<file path="src/rtl/fifo_wr_arbiter_if.sv">
// Requester streams plus FIFO write port shared by the arbiter.
// The master modport drives requests and the full flag; the slave modport is the arbiter.
interface fifo_wr_arbiter_if #(
  parameter int N = 4,
  parameter int W = 32
);
  localparam int IDW = $clog2(N);

  logic [N-1:0]   req_valid;
  logic [N*W-1:0] req_data;
  logic [N-1:0]   req_last;
  logic [N-1:0]   req_ready;
  logic           fifo_full;
  logic           fifo_wen;
  logic [W-1:0]   fifo_wdata;
  logic           busy;
  logic [IDW-1:0] grant_id;

  modport master (
    output req_valid, req_data, req_last, fifo_full,
    input  req_ready, fifo_wen, fifo_wdata, busy, grant_id
  );

  modport slave (
    input  req_valid, req_data, req_last, fifo_full,
    output req_ready, fifo_wen, fifo_wdata, busy, grant_id
  );
endinterface

</file>
<file path="src/rtl/fifo_wr_arbiter.sv">
// Round-robin, packet-locked arbiter sharing one FIFO write port among N requesters.
//   state | meaning
//   IDLE  | no lock; pick next valid requester from the rr pointer
//   BURST | locked to grant_id until its last beat is written
module fifo_wr_arbiter #(
  parameter int N = 4,
  parameter int W = 32
) (
  input logic          clk,
  input logic          rst,
  fifo_wr_arbiter_if.slave bus
);
  localparam int IDW = $clog2(N);

  typedef enum logic {IDLE, BURST} state_t;

  state_t         state;
  logic [IDW-1:0] grant_q;
  logic [IDW-1:0] rr_ptr;
  logic [IDW-1:0] pick_idx;
  logic           pick_valid;
  logic           sel_valid;
  logic           sel_last;
  logic           wen;

  // Scanning downward leaves the closest valid index at or above rr_ptr as the winner.
  always_comb begin
    pick_valid = 1'b0;
    pick_idx   = '0;
    for (int k = N - 1; k >= 0; k--) begin
      if (bus.req_valid[(int'(rr_ptr) + k) % N]) begin
        pick_valid = 1'b1;
        pick_idx   = IDW'((int'(rr_ptr) + k) % N);
      end
    end
  end

  always_comb begin
    bus.req_ready = '0;
    if (state == BURST) bus.req_ready[grant_q] = !bus.fifo_full;
  end

  assign sel_valid      = bus.req_valid[grant_q];
  assign sel_last       = bus.req_last[grant_q];
  assign wen            = (state == BURST) && sel_valid && !bus.fifo_full;
  assign bus.fifo_wen   = wen;
  assign bus.fifo_wdata = bus.req_data[int'(grant_q) * W +: W];
  assign bus.busy       = (state == BURST);
  assign bus.grant_id   = grant_q;

  always_ff @(posedge clk or posedge rst) begin
    if (rst) begin
      state   <= IDLE;
      grant_q <= '0;
      rr_ptr  <= '0;
    end else begin
      case (state)
        IDLE: begin
          if (pick_valid) begin
            grant_q <= pick_idx;
            state   <= BURST;
          end
        end
        BURST: begin
          if (wen && sel_last) begin
            state  <= IDLE;
            rr_ptr <= (grant_q == IDW'(N - 1)) ? '0 : grant_q + 1'b1;
          end
        end
        default: state <= IDLE;
      endcase
    end
  end
endmodule
</file>
<file path="src/flat_wrapper.sv">
// flat-port wrapper written by rule: the top's interface ports become plain ports
module fifo_wr_arbiter_flat 
#(
  parameter int N = 4,
  parameter int W = 32
)
  (clk, rst, bus_req_valid, bus_req_data, bus_req_last, bus_fifo_full, bus_req_ready, bus_fifo_wen, bus_fifo_wdata, bus_busy, bus_grant_id);
  fifo_wr_arbiter_if #(.N(N), .W(W)) bus_i ();
  input logic clk;
  input logic rst;
  input wire logic [$bits(bus_i.req_valid)-1:0] bus_req_valid;
  input wire logic [$bits(bus_i.req_data)-1:0] bus_req_data;
  input wire logic [$bits(bus_i.req_last)-1:0] bus_req_last;
  input wire logic [$bits(bus_i.fifo_full)-1:0] bus_fifo_full;
  output wire logic [$bits(bus_i.req_ready)-1:0] bus_req_ready;
  output wire logic [$bits(bus_i.fifo_wen)-1:0] bus_fifo_wen;
  output wire logic [$bits(bus_i.fifo_wdata)-1:0] bus_fifo_wdata;
  output wire logic [$bits(bus_i.busy)-1:0] bus_busy;
  output wire logic [$bits(bus_i.grant_id)-1:0] bus_grant_id;
  assign bus_i.req_valid = bus_req_valid;
  assign bus_i.req_data = bus_req_data;
  assign bus_i.req_last = bus_req_last;
  assign bus_i.fifo_full = bus_fifo_full;
  assign bus_req_ready = bus_i.req_ready;
  assign bus_fifo_wen = bus_i.fifo_wen;
  assign bus_fifo_wdata = bus_i.fifo_wdata;
  assign bus_busy = bus_i.busy;
  assign bus_grant_id = bus_i.grant_id;
  fifo_wr_arbiter #(.N(N), .W(W)) u_core (.clk(clk), .rst(rst), .bus(bus_i));
endmodule
</file>
<file path="config.mk">
export PLATFORM = asap7
export DESIGN_NAME = fifo_wr_arbiter_flat
export DESIGN_NICKNAME = d
export VERILOG_FILES = /design/src/rtl/fifo_wr_arbiter_if.sv /design/src/rtl/fifo_wr_arbiter.sv /design/src/flat_wrapper.sv
export SDC_FILE = /design/constraint.sdc
export NUM_CORES = 1
export LEC_CHECK = 0
export BUFFER_PORTS_ARGS = -buffer_cell BUFx4_ASAP7_75t_R
export CAP_MARGIN = 25
export CORE_ASPECT_RATIO = 0.5
export CORE_MARGIN = 1.5
export CORE_UTILIZATION = 41
export CORNER = BC
export CTS_CLUSTER_SIZE = 28
export DETAILED_ROUTE_END_ITERATION = 10
export PLACE_DENSITY = 0.84
export SLEW_MARGIN = 15
export SYNTH_ARGS = -nofsm -noshare
export SYNTH_HDL_FRONTEND = slang
export SYNTH_SLANG_ARGS = --single-unit
</file>
<file path="constraint.sdc">
# times in ps, capacitances in fF
create_clock -name clk -period 213 [get_ports clk]
set_input_delay 31.95 -clock clk [delete_from_list [all_inputs] [get_ports clk]]
set_output_delay 31.95 -clock clk [all_outputs]
set_load 5 [all_outputs]
</file>
* Word level (Yosys, flattened, before mapping) *
Cells that the tools add are included.

word-level totals
  bits in read-only memories = 0
  RAM bits = 0
  logic and storage cells = 60
  memories kept = 0
  latch bits = 0
  register bits after elaboration = 5
  bits of input ports = 139

operators by class
  shifts and indexed selects = 1
  div/mod/pow operators = 0
  $lt $le $gt $ge = 6
  multipliers = 0
  reduce and logical (&&, ||, !) cells = 10
  $add $sub $neg = 4
  mux-type cells = 30
  bitwise operators = 5
  equality and inequality tests = 1

operators by type and width
  operator             count
  $shiftx 128x8->32    1
  $mux 1               16
  $bmux 1 s2           6
  $lt 3x4->1 const B   3
  $mux 2               5
  $lt 2x3->1 const B   2
  $reduce_or 2->1      3
  $add 2x1->2 const B  2
  $add 2x2->2 const B  2
  $and 4x4->4          1
  $logic_and 1x1->1    4
  $mux 4               1
  $reduce_and 2->1     2
  $and 1x1->1 const A  3
  $demux 1 s2          1
  $eq 2x2->1 const B   1
  $ge 2x1->1 const B   1
  $pmux 1 s2           1
  $logic_not 1->1      1
  $not 1->1            1

* Longest topological paths before layout *
Gate-level depths: netlist of run 1.

  depth in word-level cells = 12
  gate-level depth with buffers = 6
  depth with buffers taken out = 5

* Least setup slack after synthesis of run 1 *
No wires, ideal clock.

  path type = register to output
  from = reg u_core.grant_q[0] (netlist: u_core.bus.grant_id[0])
  to = out bus_fifo_wdata[20]
  buffers on the path = 2
  slack = 12.6 ps
  cell stages (with the launch flop) = 7
  arrival time = 168.4 ps
  cells stage by stage = DFFASRHQNx1 INVx1 BUFx3 BUFx2 AO21x1 OR2x2 OA21x2

on the way
  cells in the longest elaborated chain, start to end = 1

RTL lines
  element                 line                   text
  from (decl)             fifo_wr_arbiter.sv:18  logic [IDW-1:0] grant_q;
  from (signal assigned)  fifo_wr_arbiter.sv:60  grant_q <= pick_idx;
  $shiftx 128x8->32       fifo_wr_arbiter.sv:47  assign bus.fifo_wdata = bus.req_data[int'(grant_q) * W +: W];
  to (decl)               flat_wrapper.sv:17     output wire logic [$bits(bus_i.fifo_wdata)-1:0] bus_fifo_wdata;

No other way between the ends.

* Final worst setup path of run 1 *
  from = reg u_core.grant_q[0] (netlist: u_core.bus.grant_id[0])
  to = out bus_fifo_wdata[13]

Same word-level chain as after synthesis.

==> results.json, run 1 <==
{
  "status": "finished with violations",
  "violations": "negative setup slack",
  "p_clk_share_pct": 2.3,
  "syn_avg_cell_area_um2": 0.09419,
  "p_sw_mw": 1.007,
  "die_h_um": 8.610,
  "grt-ovfl-total": 0,
  "clk_pin_slew_ps": 9,
  "crit_chain": "BUFx6f > BUFx6f > BUFx6f > AND2x2 > AO21x1 > OA21x2 > BUFx6f",
  "first_iter_violations": 51,
  "ys_seq_area_share_pct": 7.345,
  "post-route-worst-setup-slack_ps": -18.01,
  "ant_nets": 0,
  "cp_max_fo": 8,
  "power_frac_comb_pct": 94.1,
  "syn_to_final_growth_pct": 97.96,
  "finClkSkew_ps": 0.8482,
  "swShare_pct": 41.63,
  "grt_setup_unrepaired": "true",
  "synth_warnings": 1,
  "critPathMaxStageDelay_ps": 44,
  "cts_root_buf": "BUFx4",
  "worst_setup_path_start_kind": "register",
  "required_ps": 181,
  "p_int_mw": 1.412,
  "min_period_ps": 231.0,
  "syn_inst": 274,
  "p_leak_nw": 39.64,
  "grt_first_pass_wirelength_um": 1725,
  "grt_max_degree": 31,
  "hp-class": "input pin to async pin",
  "first_pass_iters": 2,
  "worst_ir_drop_vdd_mv": 33.39,
  "detail_route.wl_per_cell_um": 2.243,
  "relSlewSlack_pct": 82.49,
  "cts_hold_buf": 0,
  "routed_wl_um": 1135,
  "cts.htree.levels": 1,
  "tightest_slew_ps": 56.02,
  "drc": 0,
  "io_pins": 179,
  "grt_pass1_vias": 3452,
  "finalPower_mw": 2.419,
  "n_antenna_cell": 0,
  "slew_viol_final": 0,
  "syn_area_um2": 25.81,
  "yosysUniqueCellTypes": 25,
  "final_hold_viol_count": 0,
  "synth_seq_cells": 5,
  "die_w_um": 14.22,
  "drive_above_1_share_pct": 75.75,
  "cp_slowest_cell": "DFFASRHQNx1",
  "ys.flop_type": "DFFASRHQNx1",
  "setup_violations": 33,
  "gp_congestion": 0.5243,
  "async_flop_share_pct": 100.0,
  "cp_common_cell": "BUFx6f",
  "nets": 606,
  "core_region_area_um2": 60.36,
  "clock-sinks": 5,
  "cts_tree": "done",
  "start_util_pct": 42.75,
  "grt.total_usage_pct": 11.08,
  "post-route-period-util_pct": 108.5,
  "post-dp-hpwl_um": 886.1,
  "powerDensity_nw_per_um2": 47340,
  "clockBufferDepth": 2,
  "post-route-util_pct": 84.64,
  "io_buffer_count": 178,
  "power_frac_seq_pct": 3.6,
  "via_count": 3426,
  "critical_path.endpoint_type": "primary output",
  "clock_latency_ps": 34,
  "rows": 20,
  "maxCapViolCount": 0,
  "cts_buffers": 3,
  "arrival_ps": 199,
  "die_area_um2": 122.4,
  "fmax_mhz": 4329,
  "critPathKind": "register to primary output",
  "post_drt_via_cell_ratio": 6.771,
  "place_ws_ps": 6.803
}
-- final timing paths --
check                                                      to  cells after the start                          startpoint  slack, ps
max in group asynchronous  u_core.bus.grant_id[0]$_DFFE_PP0P_                      2                                 rst        196
min in group clk           u_core.bus.grant_id[1]$_DFFE_PP0P_                      4                    bus_req_valid[3]         31
max reg2reg                      u_core.rr_ptr[0]$_DFFE_PP0P_                      9  u_core.bus.grant_id[0]$_DFFE_PP0P_          4
max                                        bus_fifo_wdata[13]                      7  u_core.bus.grant_id[0]$_DFFE_PP0P_        -18
min reg2reg                         u_core.bus.busy$_DFF_PP0_                      1           u_core.bus.busy$_DFF_PP0_         53
min                              u_core.rr_ptr[0]$_DFFE_PP0P_                      2                                 rst          8
-- logic make-up after synthesis --
logic type                synth area share (%)
AOI/OAI and AO/OA                        42.66
xor gates and xnor gates                0.6215
buffers and inverters                    9.040
DFF                                      7.345
other                                   0.1695
and+or+nand+nor                          40.17
-- layout make-up --
type	instances	area, µm²
repair buffers	208	23.81
multi-input cells	233	23.05
fillers	261	9.273
flip-flops and latches	5	1.895
well taps	40	1.166
inverters	11	0.5686
clock buffers	4	0.3791
tie cells	5	0.2187
-- stage by stage --
stage                     hold slack [ps]  TNS (ps)  cells  area, µm²
after global routing                8.117    -568.5    506      51.09
after detailed placement            46.41         0    483      44.79
after floorplan                     29.74         0    278      25.98
after CTS                           6.969    -392.5    502      50.42
after global placement              46.59         0    483      44.79
final                               7.617    -480.4    506      51.09
-- state kept, by name, indices dropped and copies added, names as in the netlist --
name                 flops
u_core.bus.busy          1
u_core.rr_ptr            2
u_core.bus.grant_id      2
-- critical path: cells and delay by family (launching register included) --
family	cells	cell delay, ps
AO/OA/AOI/OAI	2	33
buffers and inverters	4	68
flip-flops	1	44
AND/OR/NAND/NOR	1	15
-- placed cells by master (no fill, tap or decap), drive strengths merged, types with 3 or more instances in the layout --
cell type	n
AOI21	5
INV	11
NAND2	4
OR2	32
OA21	34
OR3	3
DFFASRHQN	5
TIEHI	5
BUF	212
AND3	4
AND2	67
NOR2	4
AO21	70
-- power by group through the flow --
stage,logic (mW),clock network [mW],registers [mW]
final,2.28,0.0557,0.0879
after CTS,2.24,0.0560,0.0881
after global placement,1.80,0,0.0870
after floorplan,1.32,0,0.0779
after detailed placement,1.82,0,0.0880
after global routing,2.34,0.0578,0.0888
-- layer usage --
layer | GRT usage, % | wire length (µm) | vias up
M3 | 21.37 | 523 | 294
M5 | 12.33 | 223 | 0
M6 | 0 | 0 | 0
M4 | 2.846 | 88 | 196
M2 | 18.37 | 299 | 1636
M7 | 0 | 0 | -
M1 | - | - | 1300
-- synthesized netlist by cell type, drive strengths merged (2+ instances only) --
cell type	count	area (µm²)
AO21	70	6.138
AND2	67	5.861
OA21	34	3.470
OR2	32	2.799
BUF	24	1.852
INV	11	0.4811
AOI21	5	0.5832
DFFASRHQN	5	1.895
AND3	4	0.3499
NAND2	4	0.4082
NOR2	4	0.3499
OR3	3	0.2624
OA211	2	0.2333
OR5	2	0.2333
-- repair_timing --
action                     in CTS  in global routing
cloned                          8                  0
gates resized for setup       118                  6
pin swaps                      20                  6
setup buffers                   7                  4
setup endpoints to repair      35                 39
No activity file was read; power rests on OpenSTA's default activity.
==> run 2: changes to the inputs <==
--- a/config.mk
+++ b/config.mk
@@ -9,11 +9,12 @@
 export CAP_MARGIN = 25
 export CORE_ASPECT_RATIO = 0.5
 export CORE_MARGIN = 1.5
-export CORE_UTILIZATION = 41
+export CORE_UTILIZATION = 25
 export CORNER = BC
 export CTS_CLUSTER_SIZE = 28
 export DETAILED_ROUTE_END_ITERATION = 10
-export PLACE_DENSITY = 0.84
+export PLACE_DENSITY = 0.57
+export SETUP_SLACK_MARGIN = 30.0
 export SLEW_MARGIN = 15
 export SYNTH_ARGS = -nofsm -noshare
 export SYNTH_HDL_FRONTEND = slang
==> run 2 against run 1 <==
The flow still finishes with violations (negative setup slack). Via count fell by 5.5%. Combinational power barely moved. Global-route usage fell by 3.8 points. Largest cell class unchanged. Highest routed layer unchanged.
==> results.json, run 2 (synthesized netlist as in run 1, its figures left out) <==
{
  "post-dp-hpwl_um": 924.7,
  "io_pins": 179,
  "post-route-util_pct": 51.80,
  "cp_slowest_cell": "DFFASRHQNx1",
  "crit_family": "buffers and inverters",
  "clockBufferDepth": 2,
  "post-route-worst-setup-slack_ps": -23.04,
  "fmax_mhz": 4237,
  "power_frac_seq_pct": 3.5,
  "cts_hold_buf": 0,
  "p_leak_nw": 40.23,
  "hp-class": "input pin to async pin",
  "min_period_ps": 236.0,
  "swShare_pct": 40.47,
  "cts.htree.levels": 1,
  "crit_cells": 7,
  "critical_path.endpoint_type": "primary output",
  "die_h_um": 10.18,
  "grt_max_degree": 26,
  "grt.total_usage_pct": 7.230,
  "detail_route.wl_per_cell_um": 2.187,
  "placed_cells": 499,
  "grt-ovfl-total": 0,
  "layout_common_cells": "BUFx4 (149), AO21x1 (69), BUFx6f (47)",
  "gp_congestion": 0.5719,
  "timing.hold.ws_ps": 7.004,
  "setup_violations": 37,
  "finClkSkew_ps": 0.7150,
  "post-route-period-util_pct": 110.8,
  "die_area_um2": 176.9,
  "final_common_cell": "BUFx4",
  "crit_chain": "BUFx6f > BUFx12f > BUFx12f > AND2x2 > AO21x1 > OA21x2 > BUFx6f",
  "clock-sinks": 5,
  "grt_setup_unrepaired": "true",
  "cts_root_buf": "BUFx4",
  "power_frac_comb_pct": 93.2,
  "ant_nets": 0,
  "io_buffer_count": 178,
  "cts_tree": "done",
  "routed_wl_um": 1137,
  "grt_pass1_vias": 3190,
  "powerDensity_nw_per_um2": 47380,
  "nets": 608,
  "maxCapViolCount": 0,
  "clk_pin_slew_ps": 9,
  "syn_to_final_growth_pct": 101.6,
  "worst_ir_drop_vdd_mv": 8.190,
  "violations": "negative setup slack",
  "required_ps": 181,
  "clock_latency_ps": 34,
  "core_region_area_um2": 100.5,
  "slew_viol_final": 0,
  "arrival_ps": 204,
  "cts_buffers": 3,
  "p_int_mw": 1.468,
  "tightest_slew_ps": 53.30,
  "grt_first_pass_wirelength_um": 1606,
  "critPathMaxStageDelay_ps": 48,
  "p_sw_mw": 0.9979,
  "worst_setup_path_start_kind": "register",
  "relSlewSlack_pct": 83.34,
  "fillerInstances": 563,
  "status": "finished with violations",
  "worst-path-buf-inv": 4,
  "die_w_um": 17.37,
  "cp_max_fo": 8,
  "first_pass_iters": 4,
  "reg2reg_depth": 7,
  "drc": 0,
  "drive_above_1_share_pct": 75.64,
  "final_cells": 520,
  "final_hold_viol_count": 0,
  "rows": 26,
  "post_drt_via_cell_ratio": 6.229,
  "via_count": 3239,
  "start_util_pct": 25.69,
  "critPathKind": "register to primary output",
  "p_clk_share_pct": 3.3,
  "n_antenna_cell": 0,
  "first_iter_violations": 41
}
==> run 2: changes by cell type in the layout (fill, tap and decap cells not counted) <==
cell	before	now
INVx2	1	0
AND2x2	42	46
BUFx12	0	1
BUFx2	1	0
AND2x4	25	21
BUFx4f	2	1
BUFx12f	5	7
BUFx4	148	149
BUFx6f	44	47
BUFx3	12	9
INVx1	9	10
==> run 2: final timing paths <==
| kind | start | endpoint | slack, ps |
|---|---|---|---|
| max reg2reg | u_core.bus.grant_id[0]$_DFFE_PP0P_ | u_core.rr_ptr[0]$_DFFE_PP0P_ | 12 |
| min in group clk | bus_req_valid[3] | u_core.bus.grant_id[1]$_DFFE_PP0P_ | 31 |
| max | u_core.bus.grant_id[0]$_DFFE_PP0P_ | bus_fifo_wdata[23] | -23 |
| max in group asynchronous | rst | u_core.bus.grant_id[1]$_DFFE_PP0P_ | 197 |
| min | rst | u_core.rr_ptr[0]$_DFFE_PP0P_ | 7 |
| min reg2reg | u_core.bus.busy$_DFF_PP0_ | u_core.bus.busy$_DFF_PP0_ | 52 |
==> run 2: worst register-to-register path, delay by kind of cell, from the launching register on <==
family	cells	stage delay, ps
and+or+nand+nor	2	55
buffers and inverters	3	58
DFF	1	48
AOI/OAI and AO/OA	2	27
==> run 2: repair_timing <==
item                       4_1_cts  5_1_grt
resized for setup               29       95
setup buffers                    4        7
setup endpoints to repair       41       41
cloned                           1        5
pin swaps                        4       23
==> run 2: area by class of cell <==
class	count	area, µm²	share of cell area (%)
Timing Repair Buffer	210	24.49	47.07
Tap cell	52	1.516	2.914
Sequential cell	5	1.895	3.642
Tie cell	5	0.2187	0.4203
Clock buffer	4	0.5395	1.037
Multi-Input combinational cell	233	22.82	43.85
Inverter	11	0.5540	1.065
==> run 2: power by group through the flow <==
stage	Clock [mW]	Sequential (mW)	Combinational [mW]
3_5_place_dp	0	0.0861	1.87
3_3_place_gp	0	0.0857	1.87
2_1_floorplan	0	0.0788	1.36
4_1_cts	0.0826	0.0853	1.99
6_report	0.0820	0.0858	2.30
5_1_grt	0.0842	0.0877	2.38
==> run 2: metal layers <==
layer	wire [µm]	track usage (%)
M2	342	11.81
M3	471	13.06
M4	77	2.735
M5	245	8.707
M6	0	0
M7	0	0
==> run 2: stage by stage <==
| step | worst slack (ps) | TNS (ps) | total power [mW] | cell area, µm² |
|---|---|---|---|---|
| detailed placement | 4.134 | 0 | 1.956 | 45.78 |
| floorplan | 27.98 | 0 | 1.436 | 26.54 |
| global placement | 5.495 | 0 | 1.960 | 45.78 |
| CTS | -22.72 | -604.8 | 2.155 | 47.62 |
| global route | -27.87 | -837.4 | 2.550 | 52.04 |
| finish | -23.04 | -643.1 | 2.465 | 52.04 |
==> run 3: changes to the inputs <==
--- a/config.mk
+++ b/config.mk
@@ -5,6 +5,7 @@
 export SDC_FILE = /design/constraint.sdc
 export NUM_CORES = 1
 export LEC_CHECK = 0
+export ABC_AREA = 1
 export BUFFER_PORTS_ARGS = -buffer_cell BUFx4_ASAP7_75t_R
 export CAP_MARGIN = 25
 export CORE_ASPECT_RATIO = 0.5
@@ -13,7 +14,7 @@
 export CORNER = BC
 export CTS_CLUSTER_SIZE = 28
 export DETAILED_ROUTE_END_ITERATION = 10
-export PLACE_DENSITY = 0.57
+export PLACE_DENSITY = 0.62
 export SETUP_SLACK_MARGIN = 30.0
 export SLEW_MARGIN = 15
 export SYNTH_ARGS = -nofsm -noshare
==> run 3 against run 2 <==
The flow still finishes with violations (negative setup slack). Maximum frequency rose by 1.2%. Die area fell by 20%. Wire length fell by 5.2%. First-iteration DRC count rose by 39%. Sequential power fell by 17%. Clock skew fell by 0.085 ps. Critical path type unchanged. Critical endpoint unchanged. Largest power group unchanged.
==> results.json, run 3 <==
{
  "finalPower_mw": 2.016,
  "ys.flop_type": "DFFASRHQNx1",
  "min_period_ps": 233.3,
  "yosysUniqueCellTypes": 26,
  "violations": "negative setup slack",
  "grt-ovfl-total": 0,
  "maxCapViolCount": 0,
  "setup_violations": 34,
  "timing.hold.ws_ps": 8.463,
  "critPathMaxStageDelay_ps": 41,
  "crit_start": "u_core.bus.grant_id[0]$_DFFE_PP0P_",
  "grt_max_degree": 20,
  "arrival_ps": 201,
  "grt_pass1_vias": 2930,
  "power_frac_comb_pct": 93.8,
  "crit_cells": 7,
  "cp_slowest_cell": "DFFASRHQNx1",
  "powerDensity_nw_per_um2": 44150,
  "grt_setup_unrepaired": "true",
  "gp_congestion": 0.5729,
  "p_leak_nw": 31.29,
  "critical_path.endpoint_type": "primary output",
  "fmax_mhz": 4286,
  "layout_common_cells": "BUFx4 (144), BUFx6f (56), AO221x2 (32)",
  "cp_max_fo": 7,
  "rows": 22,
  "relSlewSlack_pct": 87.49,
  "clock-sinks": 5,
  "place_ws_ps": 1.513,
  "synth_seq_cells": 5,
  "ys_seq_area_share_pct": 9.901,
  "start_util_pct": 26.18,
  "first_iter_violations": 57,
  "grt.total_usage_pct": 8.690,
  "nets": 507,
  "worst-path-buf-inv": 4,
  "r2r_slack_ps": 6,
  "cts_buffers": 3,
  "power_frac_seq_pct": 3.5,
  "crit_end": "bus_fifo_wdata[23]",
  "status": "finished with violations",
  "finClkSkew_ps": 0.6304,
  "post-route-worst-setup-slack_ps": -20.32,
  "syn_avg_cell_area_um2": 0.1227,
  "critPathKind": "register to primary output",
  "syn_to_final_growth_pct": 138.5,
  "ant_nets": 0,
  "clk_pin_slew_ps": 8,
  "synth_largest_area_cell": "AO221x1",
  "placed_cells": 381,
  "p_clk_share_pct": 2.6,
  "tightest_slew_ps": 40.03,
  "placedInstanceArea_um2": 39.51,
  "r2r_start": "u_core.bus.grant_id[0]$_DFFE_PP0P_",
  "setup_tns_ps": -570.9,
  "post_drt_via_cell_ratio": 6.783,
  "swShare_pct": 44.53,
  "routed_wl_um": 1078,
  "synth_top_area_share_pct": 24.37,
  "io_buffer_count": 178,
  "clock_latency_ps": 33,
  "final_common_cell": "BUFx4",
  "slew_viol_final": 0,
  "crit_chain": "BUFx3 > INVx6 > NOR2x2 > BUFx6f > AO22x2 > AO221x2 > BUFx6f",
  "detail_route.wl_per_cell_um": 2.623,
  "synthTopCellsByCount": "AO22x1 (35), AO221x1 (32), NAND2x1 (13), BUFx2 (12), NOR2x1 (9)",
  "first_pass_iters": 4,
  "worst_setup_path_start_kind": "register",
  "cts_root_buf": "BUFx4",
  "drive_above_1_share_pct": 82.02,
  "p_int_mw": 1.118,
  "grt_first_pass_wirelength_um": 1536,
  "yosysMostFrequentCell": "AO22x1",
  "synth_warnings": 1,
  "cts_tree": "done",
  "drc": 0,
  "final_cells": 411,
  "clockBufferDepth": 2,
  "cts.htree.levels": 1,
  "syn_area_um2": 19.14,
  "via_count": 2788,
  "crit_family": "buffers and inverters",
  "fillerInstances": 407,
  "cp_common_cell": "BUFx6f",
  "required_ps": 181,
  "post-dp-hpwl_um": 846.4,
  "syn_inst": 156,
  "n_antenna_cell": 0,
  "worst_ir_drop_vdd_mv": 13.78,
  "die_h_um": 9.188,
  "rr_endpoint": "u_core.rr_ptr[0]$_DFFE_PP0P_",
  "reg2reg_depth": 11,
  "final_hold_viol_count": 0,
  "hp-class": "input pin to async pin",
  "design_area_um2": 45.66,
  "p_sw_mw": 0.8977,
  "core_region_area_um2": 73.13,
  "io_pins": 179,
  "cts_hold_buf": 0,
  "async_flop_share_pct": 100.0,
  "post-route-util_pct": 62.44,
  "die_w_um": 15.38,
  "netlist_top_cells_area": "AO221x1 (24%), AO22x1 (24%), DFFASRHQNx1 (9.9%)",
  "post-route-period-util_pct": 109.5,
  "die_area_um2": 141.3
}
==> run 3: how the worst min path moves through the flow <==
stage / slack (ps) / cells after the start / to
detailed placement: 45 / 1 / u_core.bus.busy$_DFF_PP0_
global route: 8 / 2 / u_core.bus.grant_id[1]$_DFFE_PP0P_
global placement: 44 / 1 / u_core.bus.busy$_DFF_PP0_
CTS: 9 / 2 / u_core.bus.busy$_DFF_PP0_
floorplan: 30 / 1 / u_core.bus.busy$_DFF_PP0_
finish: 8 / 2 / u_core.bus.grant_id[1]$_DFFE_PP0P_
==> run 3: repair_timing <==
item | in CTS | in global routing
setup endpoints to repair | 42 | 40
gates cloned | 4 | 4
resized for setup | 105 | 30
pin swaps | 21 | 12
setup buffers | 13 | 5
==> run 3: metal layers <==
metal  up-vias  track usage (%)  wire length (µm)
M4         164            2.908                87
M6           0                0                 0
M2        1338            14.18               308
M3         238            16.08               465
M5           0            10.04               216
M1        1048                -                 -
M7           -                0                 0
==> run 3: logic make-up after synthesis <==
family,after synthesis,synth area share [%]
buffers and inverters,26,9.368
other,1,0.2285
xor gates and xnor gates,1,0.8378
DFF,5,9.901
AOI/OAI and AO/OA,84,58.64
and+or+nand+nor,39,21.02
==> run 3: power by group through the flow <==
stage	clock network, mW	logic (mW)	registers [mW]
after floorplan	0	0.970	0.0861
after global placement	0	1.46	0.0904
after detailed placement	0	1.47	0.0913
after CTS	0.0536	1.79	0.0712
after global routing	0.0559	1.95	0.0724
final	0.0532	1.89	0.0712
==> run 3: cell type report <==
class	instances	area, µm²	share of cell area (%)
multi-input combinational	127	16.97	37.16
tie	5	0.2187	0.4789
inverter	13	0.7873	1.724
clock buffer	4	0.3791	0.8301
tap	44	1.283	2.810
timing repair buffer	213	24.13	52.84
sequential	5	1.895	4.151
